===== src/rtl/code_lock_pkg.sv =====
// Shared types and helpers for the parametrised code lock.
package code_lock_pkg;

  typedef enum logic [2:0] {
    S_IDLE,
    S_ENTER,
    S_UNLOCK,
    S_FAIL,
    S_LOCKOUT
  } state_e;

  localparam int unsigned KEY_RED   = 0;
  localparam int unsigned KEY_GREEN = 1;
  localparam int unsigned KEY_BLUE  = 2;

  function automatic int unsigned clog2(input int unsigned v);
    int unsigned r;
    r = 0;
    for (int unsigned i = 0; i < 32; i++) begin
      if ((64'd1 << i) < 64'(v)) r = i + 1;
    end
    return r;
  endfunction

  function automatic int unsigned max1(input int unsigned v);
    return (v == 0) ? 1 : v;
  endfunction

endpackage


===== src/rtl/code_lock_fsm_key_event_enc.sv =====
// Key edge detector: one press event per key-down, encoded to a symbol index.
module key_event_enc
  import code_lock_pkg::*;
#(
  parameter int unsigned NUM_KEYS = 3,
  parameter int unsigned SYM_W    = max1(clog2(NUM_KEYS))
) (
  input  logic                clk_i,
  input  logic                rst_i,
  input  logic [NUM_KEYS-1:0] keys_i,
  output logic                press_o,
  output logic [SYM_W-1:0]    sym_o,
  output logic                invalid_o
);

  logic [NUM_KEYS-1:0] key_prev_q;

  always_ff @(posedge clk_i) begin
    if (rst_i) key_prev_q <= '0;
    else       key_prev_q <= keys_i;
  end

  assign press_o = (|keys_i) && !(|key_prev_q);

  // Anything other than exactly one set bit is flagged so it can never match.
  always_comb begin
    int unsigned ones;
    ones  = 0;
    sym_o = '0;
    for (int unsigned i = 0; i < NUM_KEYS; i++) begin
      if (keys_i[i]) begin
        ones  = ones + 1;
        sym_o = SYM_W'(i);
      end
    end
    invalid_o = (ones != 1);
  end

endmodule


===== src/rtl/code_lock_fsm.sv =====
// Parametrised key-sequence lock with timeout, failure counting and lockout.
module code_lock_fsm
  import code_lock_pkg::*;
#(
  parameter int unsigned NUM_KEYS       = 3,
  parameter int unsigned CODE_LEN       = 4,
  parameter logic [CODE_LEN*max1(clog2(NUM_KEYS))-1:0] DEFAULT_CODE = 8'h18,
  parameter int unsigned TIMEOUT_CYCLES = 64,
  parameter int unsigned MAX_FAILS      = 3,
  parameter int unsigned LOCKOUT_CYCLES = 16
) (
  input  logic                                      Clk,
  input  logic                                      Rst,
  input  logic                                      Start,
  input  logic [NUM_KEYS-1:0]                       Keys,
  input  logic                                      ProgEn,
  input  logic [CODE_LEN*max1(clog2(NUM_KEYS))-1:0] ProgCode,
  output logic                                      U,
  output logic                                      Fail,
  output logic                                      Armed,
  output logic                                      Locked
);

  localparam int unsigned SYM_W  = max1(clog2(NUM_KEYS));
  localparam int unsigned CODE_W = CODE_LEN * SYM_W;
  localparam int unsigned IDX_W  = max1(clog2(CODE_LEN));
  localparam int unsigned TMR_W  = max1(clog2(TIMEOUT_CYCLES + 1));
  localparam int unsigned FC_W   = max1(clog2(MAX_FAILS + 1));
  localparam int unsigned LO_W   = max1(clog2(LOCKOUT_CYCLES));

  state_e            state_q, state_d;
  logic [IDX_W-1:0]  idx_q,   idx_d;
  logic [TMR_W-1:0]  tmr_q,   tmr_d;
  logic [FC_W-1:0]   fc_q,    fc_d;
  logic [LO_W-1:0]   lo_q,    lo_d;
  logic [CODE_W-1:0] code_q,  code_d;

  logic             press;
  logic             invalid;
  logic [SYM_W-1:0] sym;
  logic [SYM_W-1:0] code_sym;
  logic             hit;

  key_event_enc #(
    .NUM_KEYS(NUM_KEYS),
    .SYM_W   (SYM_W)
  ) u_key_event_enc (
    .clk_i    (Clk),
    .rst_i    (Rst),
    .keys_i   (Keys),
    .press_o  (press),
    .sym_o    (sym),
    .invalid_o(invalid)
  );

  always_comb begin
    code_sym = '0;
    for (int unsigned i = 0; i < CODE_LEN; i++) begin
      if (idx_q == IDX_W'(i)) code_sym = code_q[i*SYM_W +: SYM_W];
    end
  end

  // sym is always below NUM_KEYS, so out-of-range code symbols never compare equal.
  assign hit = press && !invalid && (sym == code_sym);

  always_ff @(posedge Clk) begin
    if (Rst) begin
      state_q <= S_IDLE;
      idx_q   <= '0;
      tmr_q   <= '0;
      fc_q    <= '0;
      lo_q    <= '0;
      code_q  <= DEFAULT_CODE;
    end else begin
      state_q <= state_d;
      idx_q   <= idx_d;
      tmr_q   <= tmr_d;
      fc_q    <= fc_d;
      lo_q    <= lo_d;
      code_q  <= code_d;
    end
  end

  always_comb begin
    state_d = state_q;
    idx_d   = idx_q;
    tmr_d   = tmr_q;
    fc_d    = fc_q;
    lo_d    = lo_q;
    code_d  = code_q;
    case (state_q)
      S_IDLE: begin
        if (ProgEn) begin
          code_d = ProgCode;
        end else if (Start) begin
          state_d = S_ENTER;
          idx_d   = '0;
          tmr_d   = '0;
        end
      end
      S_ENTER: begin
        if (Start) begin
          idx_d = '0;
          tmr_d = '0;
        end else if (press) begin
          if (!hit) begin
            state_d = S_FAIL;
          end else if (idx_q == IDX_W'(CODE_LEN - 1)) begin
            state_d = S_UNLOCK;
          end else begin
            idx_d = idx_q + 1'b1;
            tmr_d = '0;
          end
        end else begin
          if (tmr_q != '1) tmr_d = tmr_q + 1'b1;
          if (TIMEOUT_CYCLES != 0 && tmr_q == TMR_W'(TIMEOUT_CYCLES - 1)) state_d = S_FAIL;
        end
      end
      S_UNLOCK: begin
        fc_d    = '0;
        state_d = S_IDLE;
      end
      S_FAIL: begin
        if (fc_q != FC_W'(MAX_FAILS)) fc_d = fc_q + 1'b1;
        if (32'(fc_q) + 32'd1 >= MAX_FAILS) begin
          state_d = S_LOCKOUT;
          lo_d    = LO_W'(LOCKOUT_CYCLES - 1);
        end else begin
          state_d = S_IDLE;
        end
      end
      S_LOCKOUT: begin
        if (lo_q == '0) begin
          fc_d    = '0;
          state_d = S_IDLE;
        end else begin
          lo_d = lo_q - 1'b1;
        end
      end
      default: state_d = S_IDLE;
    endcase
  end

  assign U      = (state_q == S_UNLOCK);
  assign Fail   = (state_q == S_FAIL);
  assign Armed  = (state_q == S_ENTER);
  assign Locked = (state_q == S_LOCKOUT);

endmodule


===== config.mk =====
export PLATFORM = asap7
export DESIGN_NAME = code_lock_fsm
export DESIGN_NICKNAME = d
export VERILOG_FILES = /design/src/rtl/code_lock_pkg.sv /design/src/rtl/code_lock_fsm_key_event_enc.sv /design/src/rtl/code_lock_fsm.sv
export SDC_FILE = /design/constraint.sdc
export NUM_CORES = 1
export LEC_CHECK = 0
export ABC_AREA = 1
export BUFFER_PORTS_ARGS = -buffer_cell BUFx2_ASAP7_75t_R
export CORE_MARGIN = 1.2
export CORE_UTILIZATION = 25
export CORNER = BC
export DETAILED_ROUTE_END_ITERATION = 8
export GPL_TIMING_DRIVEN = 0
export PLACE_DENSITY = 0.41
export SLEW_MARGIN = 10
export SYNTH_ARGS = -nofsm -noshare
export SYNTH_HDL_FRONTEND = slang
export SYNTH_SLANG_ARGS = --single-unit
export TNS_END_PERCENT = 20

===== constraint.sdc =====
# times in ps, capacitances in fF
create_clock -name Clk -period 210 [get_ports Clk]
set_input_delay 52.5 -clock Clk [delete_from_list [all_inputs] [get_ports Clk]]
set_output_delay 52.5 -clock Clk [all_outputs]
set_load 0.5 [all_outputs]

Word-level counts from Yosys, hierarchy flattened
Cells that the tools add are included.
Cells by class
  add/sub/neg operators: 7
  order comparisons: 1
  eq/ne operators: 27
  muxes and demuxes: 40
  reduce and logical (&&, ||, !) cells: 19
Operator list (count)
  32-bit two-way mux: 2
  7-bit two-way mux: 7
  32-bit by 1-bit adder with 32-bit output (second input constant): 1
  32-bit by 1-bit != test with 1-bit output (second input constant): 1
  3-bit two-way mux: 9
  2-bit two-way mux: 13
  6-bit AND reduction: 3
  7-bit one-hot mux with 2 select lines: 1
  3-bit one-hot mux with 4 select lines: 1
  2-bit != test (second input constant): 5
  4-bit two-way mux: 2
  4-bit by 3-bit != test with 1-bit output (second input constant): 2
  4-bit one-hot mux with 2 select lines: 1
  7-bit by 1-bit adder with 7-bit output (second input constant): 1
  7-bit by 6-bit equality test with 1-bit output (second input constant): 1
  7-bit != test (second input constant): 1
  3-bit by 2-bit equality test with 1-bit output (second input constant): 2
  2-bit by 1-bit != test with 1-bit output (second input constant): 3
  3-bit by 2-bit != test with 1-bit output (second input constant): 2
  2-bit one-hot mux with 3 select lines: 1
  3-bit AND reduction: 2
  3-bit OR reduction: 2
  2-bit by 1-bit adder with 2-bit output (second input constant): 2
  2-bit equality test (second input constant): 2
  22 further kinds: 27
Word-level totals
  register bits after elaboration: 29

Logic depth before layout (Yosys ltp)
Gate-level depths: netlist of run 1.
  word-level depth: 13
  mapped depth: 12
  mapped depth without buffers: 11

Hierarchy
From an unflattened synthesis of run 1, not the netlist that was laid out.
Second synthesis, totals
  cell total of the unflattened synthesis: 213
  area total of the unflattened synthesis: 24.976 sq um
Modules (own cells, without submodules)
  code_lock_fsm: times used 1, cells each 195, area each 22.614 sq um
  key_event_enc: times used 1, cells each 18, area each 2.362 sq um

Worst setup path after synthesis of run 1
No wires, ideal clock.
  path type: register to register
  start point: register idx_q[1]
  end point: register tmr_q[0]
  setup time: 15.2 ps
  arrival time: 185.7 ps
  required time: 194.8 ps
  setup slack: 9.1 ps
  stages on the path, launching flop included: 13
  buffers on the path: 1
  clock period less this slack: 200.9 ps
  cell sequence: DFFHQNx1 BUFx12f INVx8 NOR2x2 NAND2x1 OAI21x1 OAI21x1 NAND2x2 NAND2x2 OAI21x1 OAI21x1 NAND2x1 AOI21x1
Between the ends
  longest elaborated chain between the ends: 9
  elaborated cells on any way between the ends: 13
  those cells by class: eq/ne: 6; mux: 4; reduce/logical: 3
Ends and longest elaborated chain
  start: declaration: line code_lock_fsm.sv:32  | logic [IDX_W-1:0] idx_q, idx_d;
  start signal: assignment: line code_lock_fsm.sv:76  | idx_q <= idx_d;
  2-bit logical NOT: line code_lock_fsm.sv:59  | if (idx_q == IDX_W'(i)) code_sym = code_q[i*SYM_W +: SYM_W];
  2-bit two-way mux (4 in a row): line code_lock_fsm.sv:59
  2-bit equality test: line code_lock_fsm.sv:64  | assign hit = press && !invalid && (sym == code_sym);
  1-bit logical AND: line code_lock_fsm.sv:64
  4-bit by 3-bit != test with 1-bit output (no source line)
  6-bit AND reduction (no source line) (*)
  end signal: assignment: line code_lock_fsm.sv:77  | tmr_q <= tmr_d;
  end: declaration: line code_lock_fsm.sv:33  | logic [TMR_W-1:0] tmr_q, tmr_d;
Mark *: on every way between the ends. The rest lies on a longest branch, timed or not.
A chain may end at the register's enable or synchronous reset.

Worst setup path after layout of run 1
  start point: register idx_q[1]
  end point: register tmr_q[5]
Same word-level chain as after synthesis.

==> results of run 1 <==
==> report_power, final <==
part	internal (W)	total (W)	switching (W)
Sequential	0.000229	0.000243	0.0000141
Clock	0.0000501	0.000125	0.0000753
Combinational	0.0000731	0.000170	0.0000966
==> metal layers <==
metal / global-route usage, % / vias up / part of all wire (%)
M4: 1.403 / 16 / 4.5
M7: 0 / - / 0
M2: 8.897 / 914 / 47
M1: - / 757 / -
M3: 6.995 / 36 / 45
M6: 0 / 0 / 0
M5: 1.396 / 0 / 3.3
==> final timing paths <==
path	to	from	slack, ps
setup / recovery	tmr_q[5]$_SDFFE_PP0P_	idx_q[1]$_SDFFE_PP0P_	2
hold / removal	tmr_q[0]$_SDFFE_PP0P_	Rst	24
setup reg to reg	tmr_q[5]$_SDFFE_PP0P_	idx_q[1]$_SDFFE_PP0P_	2
hold reg to reg	code_q[6]$_SDFFE_PP0P_	code_q[6]$_SDFFE_PP0P_	40
==> stage by stage <==
stage,util [%],worst slack [ps]
detailed placement,28.73,-23.43
global route,29.47,-7.384
floorplan,-,9.062
CTS,29.45,0.02212
finish,29.47,1.907
global placement,28.73,-23.67
==> worst max-delay path, stage by stage, from the launching register on <==
cell and delay (ps):
DFFHQNx1 40, BUFx12 23, INVx8 8, NOR2x2 10, NAND2x1 10, NAND2x1 9
OAI21x1 11, AOI21x1 15, NAND2x2 12, OAI21x1 9, OAI21x1 11, BUFx6f 17
NAND2x1 8, AOI21x1 9
==> cell families after synthesis <==
family,share of synthesized area [%]
AO/OA/AOI/OAI,21.73
XOR/XNOR,0.5917
adder cells (fa/ha/maj),0.4841
buffers and inverters,10.81
flip-flops,31.20
AND/OR/NAND/NOR,35.18
==> cell type report <==
| cell class | count | area [um2] | share of cell area (%) |
|---|---|---|---|
| Multi-Input combinational cell | 148 | 15.72 | 50.14 |
| Clock buffer | 8 | 0.5832 | 1.860 |
| Tap cell | 76 | 2.216 | 7.070 |
| Inverter | 38 | 2.041 | 6.512 |
| Timing Repair Buffer | 19 | 1.473 | 4.698 |
| Sequential cell | 29 | 8.471 | 27.02 |
| Buffer | 6 | 0.8456 | 2.698 |
==> cells in the final DEF, fill, tap and decap left out, types with 2 or more instances in the layout <==
| cell type | Yosys | routed |
|---|---|---|
| DFFHQNx1 | 29 | 28 |
| NOR2x2 | 6 | 6 |
| NOR3x1 | 3 | 3 |
| BUFx3 | 0 | 2 |
| NAND2x1 | 27 | 27 |
| AOI21x1 | 20 | 20 |
| AND3x1 | 8 | 8 |
| OA21x2 | 10 | 10 |
| INVx1 | 28 | 28 |
| NOR2x1 | 18 | 18 |
| AND2x4 | 2 | 2 |
| INVx3 | 2 | 2 |
| INVx2 | 5 | 5 |
| BUFx6f | 1 | 2 |
| NAND3x1 | 4 | 4 |
| INVx8 | 2 | 2 |
| BUFx2 | 3 | 27 |
| OR4x2 | 4 | 4 |
| OR2x2 | 4 | 4 |
| AO21x1 | 10 | 10 |
| OAI21x1 | 9 | 9 |
| NAND2x2 | 3 | 3 |
| AND2x2 | 11 | 11 |
| BUFx12 | 0 | 2 |
==> sequential cells by signal, indices dropped and copies added, names as in the netlist <==
register,count
code_q,8
fc_q,2
idx_q,2
lo_q,4
state_q,3
tmr_q,7
u_key_event_enc.key_prev_q,3
==> timing repair <==
action | CTS | global route
resized for setup | 3 | 1
setup buffers | 2 | 0
endpoints found under the setup margin | 8 | 9
endpoints found under the hold margin | 0 | 0
pin swaps | 4 | 3
==> impl_metrics.tcl, run 1 <==
set metrics [dict create \
    pwr_density_cell_nw_per_um2 17160 \
    placed_area_um2 30.56 \
    dp_hpwl_um 368.4 \
    port_buffers 17 \
    n_antenna_cell 0 \
    coreArea_um2 106.4 \
    filler_cell_count 525 \
    p_leak_nw 19.67 \
    wl_per_cell_um 1.503 \
    drc 0 \
    dp_cells 314 \
    seq_area_frac_synth_pct 31.20 \
    rows 38 \
    clk_latency_ps 37 \
    netlist_area_um2 27.10 \
    gp_congestion 0.4848 \
    drt_iter0_markers 21 \
    grt_pass1_wl_um 797 \
    grt_max_degree 11 \
    worst_pin_slew_ps 61.62 \
    hold_slack_ps 24.04 \
    synth-seq-cells 29 \
    final_nets 262 \
    wl_m2_um 231 \
    maxSlewViolCount 0 \
    drt-total-wl_um 487 \
    p_total_w 0.0005380 \
    syn-num-nets 236 \
    fin_cells 324 \
    cts_buffers 5 \
    finalCritPeriodShare_pct 99.09 \
    num_vias 1723 \
    avgSynthCellArea_um2 0.1226 \
    dr_wl_m3_um 217 \
    irDropWorstVdd_uv 3303 \
    critPathCaptureType "flip-flop" \
    syn2layout_area_growth_pct 15.65 \
    cp.arrival_ps 235 \
    outcome "finished, final reports clean" \
    rsz0062_at_grt "yes" \
    initial_utilization_pct 25.48 \
    cts_tree "built" \
    ys.flop_type "DFFHQNx1" \
    cts.sinks 29 \
    min_period_ps 208.1 \
    hold_class "input port to flip-flop" \
    slew_headroom_pct 80.74 \
    synth_cell_types 33 \
    die_h_um 12.81 \
    design_area_um2 31.35 \
    synth.area.top_cells "DFFHQNx1 (31%), NAND2x1 (8.7%), AOI21x1 (8.6%)" \
    ant_nets 0 \
    critPathLaunchType "flip-flop" \
    holdPathStages 2 \
    cts-root-buf "BUFx2" \
    critPathKind "flip-flop to flip-flop" \
    drtPass1Iterations 2 \
    yosysMostFrequentCell "DFFHQNx1" \
    wl_m4_um 22 \
    synthTopCellsByCount "DFFHQNx1 (29), INVx1 (28), NAND2x1 (27), AOI21x1 (20), NOR2x1 (18)" \
    die_area_um2 164.1 \
    fmax_mhz 4806 \
    crit_fanout 8 \
    synth_top_area_share_pct 31.20 \
    syn_inst 221 \
    grt_pass1_vias 1663 \
    async_flop_share_pct 0 \
    cts_hold_buf 0 \
    avgViaCountPerCell 5.318 \
    die_w_um 12.81 \
    fin_skew_ps 2.681 \
    cp.required_ps 236 \
    ys.warnings.count 1 \
    grt_usage_pct 3.817 \
    synth_area_leader_cell "DFFHQNx1" \
    reg2regPathDepth 13 \
    io_pins 19 \
    clock_path_buffers 2 \
    final_layout_size_suffix_gt1_share_pct 35.48 \
    finalHoldViolations 0 \
    htreeDepth 2 \
    setup_tns_ps 0 \
    setup_viol 0 \
    clkSlewWorstSetupHoldPaths_ps 20 \
    overflow 0 \
    drv_cap 0 \
]
Power figures use the tool's default switching activity.
==> run 2, diff against run 1 <==
CORE_UTILIZATION = 38   (was 25)
PLACE_DENSITY = 0.57   (was 0.41)
==> run 2 against run 1 <==
Effect of this change:
- wire length is 13% lower
- utilization is 16 points higher
- critical path type unchanged
- highest routed layer unchanged
- maximum frequency hardly changed
- setup slack hardly changed
- global-route usage is 0.91 points higher
- critical path depth stayed put
- design area is 0.70% lower
- first-iteration DRC count is 4.8% lower
- register-to-register slack hardly changed
- cell count is 4.9% lower
- largest power group unchanged
- flip-flop and latch count stayed put
==> impl_metrics.tcl, run 2 (same netlist as run 1, synthesis figures left out) <==
set metrics [dict create \
    outcome "finished, final reports clean" \
    grtUsagem2_pct 10.57 \
    clkSlewWorstSetupHoldPaths_ps 20 \
    drt_iter0_markers 20 \
    cp_num_buf_inv 3 \
    overflow 0 \
    switching_share_pct 32.34 \
    die_w_um 10.85 \
    fmax_mhz 4805 \
    slew_headroom_pct 81.42 \
    top_usage_layer "M2" \
    drtPass1Iterations 2 \
    critPathCaptureType "flip-flop" \
    grt_max_degree 11 \
    irDropWorstVdd_uv 4187 \
    clk_latency_ps 37 \
    grt_pass1_wl_um 735 \
    rows 30 \
    layout_common_cells "INVx1 (28), DFFHQNx1 (28), NAND2x1 (27), BUFx2 (24), AOI21x1 (20)" \
    io_pins 19 \
    design_area_um2 31.13 \
    pwr-share-clk_pct 28.4 \
    pwr_density_cell_nw_per_um2 18460 \
    cp.required_ps 236 \
    hold_class "input port to flip-flop" \
    power_frac_comb_pct 29.4 \
    n_antenna_cell 0 \
    finalCritPeriodShare_pct 99.10 \
    top_register "code_q" \
    ant_nets 0 \
    grt_pass1_vias 1642 \
    placed_area_um2 30.09 \
    gp_congestion 0.4925 \
    fin_cells 308 \
    initial_utilization_pct 39.98 \
    maxSlewViolCount 0 \
    cpLargestDelayFamily "compound AO/OA/AOI/OAI gates" \
    seqPwrFrac_pct 42.2 \
    cts_buffers 5 \
    coreArea_um2 67.80 \
    final_layout_size_suffix_gt1_share_pct 35.48 \
    syn2layout_area_growth_pct 14.85 \
    setup_tns_ps 0 \
    rsz0062_at_grt "yes" \
    worstPathCellList "BUFx12 -> INVx8 -> NOR2x2 -> NAND2x1 -> NAND2x1 -> OAI21x1 -> AOI21x1 -> NAND2x2 -> OAI21x1 -> OAI21x1 -> BUFx6f -> NAND2x1 -> AOI21x1" \
    startpoint "idx_q[1]$_SDFFE_PP0P_" \
    worst_pin_slew_ps 59.45 \
    fin_skew_ps 2.982 \
    avgViaCountPerCell 5.529 \
    largest_reg_flops 8 \
    p_switching_w 0.0001858 \
    setup_viol 0 \
    htreeDepth 2 \
    cts-root-buf "BUFx2" \
    port_buffers 17 \
    critPathLaunchType "flip-flop" \
    dp_cells 298 \
    cp.arrival_ps 234 \
    reg_top3 "code_q: 8 flops, tmr_q: 7 flops, lo_q: 4 flops" \
    reg2reg_from "idx_q[1]$_SDFFE_PP0P_" \
    grt_usage_pct 4.730 \
    grt_use_m3_pct 8.863 \
    cts.sinks 29 \
    crit_fanout 8 \
    cts_tree "built" \
    drt-total-wl_um 425 \
    min_period_ps 208.1 \
    slowest_stage "DFFHQNx1" \
    num_vias 1703 \
    critPathKind "flip-flop to flip-flop" \
    min-delay-start "Rst" \
    drv_cap 0 \
    max_stage_delay_ps 40 \
    wl_per_cell_um 1.380 \
    p_int_w 0.0003888 \
    die_area_um2 117.6 \
    p_leak_nw 19.94 \
    final_nets 262 \
    finalHoldViolations 0 \
    dp_hpwl_um 332.9 \
    die_h_um 10.85 \
    drc 0 \
    clock_path_buffers 2 \
    grtUsagem4_pct 1.795 \
]
-- run 2: changes by cell type in the layout (fill, tap and decap cells not counted) --
cell / delta
BUFx2: -3
BUFx4f: +2
BUFx12: +1
-- run 2: final cells by class --
class | count | area, um2
Fill cell | 371 | 36.67
Timing Repair Buffer | 19 | 1.473
Sequential cell | 29 | 8.471
Inverter | 38 | 2.041
Tap cell | 60 | 1.750
Buffer | 6 | 0.8456
Clock buffer | 8 | 0.8311
Multi-Input combinational cell | 148 | 15.72
-- run 2: final timing paths --
path                                  to  slack [ps]  cells past startpoint
hold reg to reg   code_q[6]$_SDFFE_PP0P_          40                      1
hold / removal     tmr_q[0]$_SDFFE_PP0P_          23                      2
setup / recovery   tmr_q[5]$_SDFFE_PP0P_           2                     13
setup reg to reg   tmr_q[5]$_SDFFE_PP0P_           2                     13
-- run 2: layer usage --
layer | part of all wire [%] | wire [um]
M2 | 44 | 188
M3 | 47 | 198
M4 | 5.2 | 22
M5 | 3.8 | 16
M6 | 0 | 0
M7 | 0 | 0
-- run 2: per-stage QoR --
| stage | hold slack [ps] | power [W] | utilization, % | setup WS, ps |
|---|---|---|---|---|
| finish | 23.03 | 0.0005747 | 45.91 | 1.896 |
| global route | 21.77 | 0.0005948 | 45.91 | -7.186 |
| CTS | 22.63 | 0.0005793 | 45.83 | 0.9227 |
| detailed placement | 39.97 | 0.0004174 | 44.39 | -20.63 |
| global placement | 39.55 | 0.0004170 | 44.39 | -21.05 |
| floorplan | 37.75 | 0.0003947 | - | 9.062 |
-- run 2: what timing repair did --
action                     CTS  global route
gates resized for setup      0             4
setup buffers                1             1
setup endpoints to repair    7            10
hold endpoints to repair     0             0
hold buffers                 0             0
pin swaps                    1             7
-- run 2: power by group through the flow --
stage | Sequential (W) | Combinational, W | Clock [W]
2_1_floorplan | 0.000250 | 0.000145 | 0
3_3_place_gp | 0.000251 | 0.000166 | 0
3_5_place_dp | 0.000251 | 0.000166 | 0
4_1_cts | 0.000243 | 0.000171 | 0.000166
5_1_grt | 0.000244 | 0.000178 | 0.000173
6_report | 0.000243 | 0.000169 | 0.000163
==> run 3, diff against run 2 <==
SETUP_SLACK_MARGIN = 20.0   (was default)
==> run 3 against run 2 <==
Effect of this change:
- first-iteration DRC count increased by 20%
- critical path depth unchanged
- via count decreased by 0.70%
- power increased by 3.2%
- wire length decreased by 2.8%
==> impl_metrics.tcl, run 3 (same netlist as run 1, synthesis figures left out) <==
set metrics [dict create \
    clk_latency_ps 37 \
    ant_nets 0 \
    initial_utilization_pct 39.98 \
    design_area_um2 31.54 \
    dr_wl_m3_um 186 \
    crit_fanout 8 \
    die_h_um 10.85 \
    critPathKind "flip-flop to flip-flop" \
    largest_reg_flops 8 \
    reg_top3 "code_q: 8 flops, tmr_q: 7 flops, lo_q: 4 flops" \
    drtPass1Iterations 3 \
    p_int_w 0.0004086 \
    multi_input_area_um2 15.72 \
    drt_iter0_markers 24 \
    min_period_ps 209.6 \
    placed_area_um2 30.03 \
    reg2regPathDepth 13 \
    final_nets 265 \
    rsz0062_at_grt "yes" \
    rows 30 \
    layout_common_cells "DFFHQNx1 (28), NAND2x1 (27), INVx1 (26), BUFx2 (22), AOI21x1 (20)" \
    switching_share_pct 31.09 \
    pwr_density_cell_nw_per_um2 18800 \
    pre_cts_slack_ps -21.18 \
    irDropWorstVdd_uv 3605 \
    outcome "finished, final reports clean" \
    drc 0 \
    holdPathStages 2 \
    drt-total-wl_um 413 \
    n_antenna_cell 0 \
    hold_slack_ps 22.22 \
    p_switching_w 0.0001843 \
    avgViaCountPerCell 5.437 \
    fmax_mhz 4771 \
    grt_pass1_vias 1610 \
    die_w_um 10.85 \
    overflow 0 \
    pwr-share-clk_pct 29.5 \
    p_leak_nw 20.51 \
    wl_m2_um 185 \
    filler_cell_count 375 \
    cts.sinks 29 \
    seqCellArea_um2 8.471 \
    port_buffers 17 \
    worstReg2RegEnd "tmr_q[2]$_SDFFE_PP0P_" \
    finalHoldViolations 0 \
    syn2layout_area_growth_pct 16.35 \
    r2r_slack_ps 0.4 \
    critPathLaunchType "flip-flop" \
    die_area_um2 117.6 \
    final_common_cell "DFFHQNx1" \
    finalCritPeriodShare_pct 99.81 \
    grt_usage_pct 4.498 \
    setup_ws_ps 0.3991 \
    drv_cap 0 \
    grt_max_degree 11 \
    num_vias 1691 \
    clkSlewWorstSetupHoldPaths_ps 21 \
    gp_congestion 0.5166 \
    clock_path_buffers 2 \
    io_pins 19 \
    hold_class "input port to flip-flop" \
    maxSlewViolCount 0 \
    seqPwrFrac_pct 40.9 \
    coreArea_um2 67.80 \
    dp_hpwl_um 321.9 \
    max_stage_delay_ps 41 \
    fin_skew_ps 3.472 \
    critPathCaptureType "flip-flop" \
    top_register "code_q" \
    slowest_stage "DFFHQNx1" \
    htreeDepth 2 \
    setup_viol 0 \
    cp.required_ps 236 \
    cp.arrival_ps 235 \
    final_layout_size_suffix_gt1_share_pct 37.05 \
    cts-root-buf "BUFx2" \
    worstPathCellList "BUFx12 -> INVx8 -> NOR2x2 -> BUFx3 -> AOI21x1 -> NAND3x1 -> NAND2x2 -> NAND2x2 -> OAI21x1 -> OAI21x1 -> BUFx6f -> NAND2x1 -> AOI21x1" \
    cts_tree "built" \
    worst_pin_slew_ps 50.44 \
    grt_pass1_wl_um 705 \
    min-delay-start "Rst" \
    power_frac_comb_pct 29.6 \
    min_to "tmr_q[0]$_SDFFE_PP0P_" \
    fin_util_pct 46.52 \
    reg2reg_from "idx_q[1]$_SDFFE_PP0P_" \
    wl_m4_um 24 \
    cts_buffers 5 \
    wl_per_cell_um 1.328 \
    slew_headroom_pct 84.24 \
]
[run 3: cell count changes in the layout (fill, tap and decap cells not counted), sizes merged]
cell  delta
BUF      +3
[run 3: what timing repair did]
item / in CTS / in global routing
hold buffers: 0 / 0
resized for setup: 0 / 7
pin swaps: 9 / 17
setup buffers: 4 / 1
endpoints found under the setup margin: 16 / 21
cloned: 0 / 0
[run 3: metrics by stage]
stage / power (W) / std cells / setup TNS, ps
CTS: 0.0005942 / 310 / 0
floorplan: 0.0003938 / 221 / 0
global route: 0.0006125 / 311 / -61.29
global placement: 0.0004161 / 298 / -152.4
finish: 0.0005929 / 311 / 0
detailed placement: 0.0004159 / 298 / -146.3
[run 3: worst max path at each step]
stage,startpoint,end,slack [ps],cells after the start
floorplan,idx_q[1]$_SDFFE_PP0P_,tmr_q[0]$_SDFFE_PP0P_,10,12
global placement,Keys[2],tmr_q[0]$_SDFFE_PP0P_,-21,10
detailed placement,Keys[2],tmr_q[0]$_SDFFE_PP0P_,-21,10
CTS,idx_q[1]$_SDFFE_PP0P_,tmr_q[1]$_SDFFE_PP0P_,2,13
global route,idx_q[1]$_SDFFE_PP0P_,tmr_q[1]$_SDFFE_PP0P_,-10,13
finish,idx_q[1]$_SDFFE_PP0P_,tmr_q[2]$_SDFFE_PP0P_,0.4,13
[run 3: cell type report]
cell class              instances  share of cell area, %
multi-input cells             148                  49.84
flip-flops and latches         29                  26.86
inverters                      38                  6.565
repair buffers                 22                  5.640
well taps                      60                  5.548
clock buffers                   8                  2.866
plain buffers                   6                  2.681
[run 3: per-layer routing]
metal	track usage (%)	vias up	part of all wire, %
M1	-	763	-
M2	10.02	866	45
M3	8.250	45	45
M4	1.762	17	5.8
M5	1.995	0	4.1
M6	0	0	0
M7	0	-	0
[run 3: worst max-delay path, delay by kind of cell, from the launching register on]
family / cells / cell delay, ps
flip-flops: 1 / 41
AND/OR/NAND/NOR: 5 / 56
buffers and inverters: 4 / 59
AO/OA/AOI/OAI: 4 / 36
[run 3: power groups by stage]
stage / Clock [W] / Sequential (W) / Combinational [W]
finish: 0.000175 / 0.000243 / 0.000175
global route: 0.000185 / 0.000244 / 0.000184
CTS: 0.000178 / 0.000242 / 0.000174
detailed placement: 0 / 0.000251 / 0.000165
global placement: 0 / 0.000251 / 0.000165
floorplan: 0 / 0.000249 / 0.000144
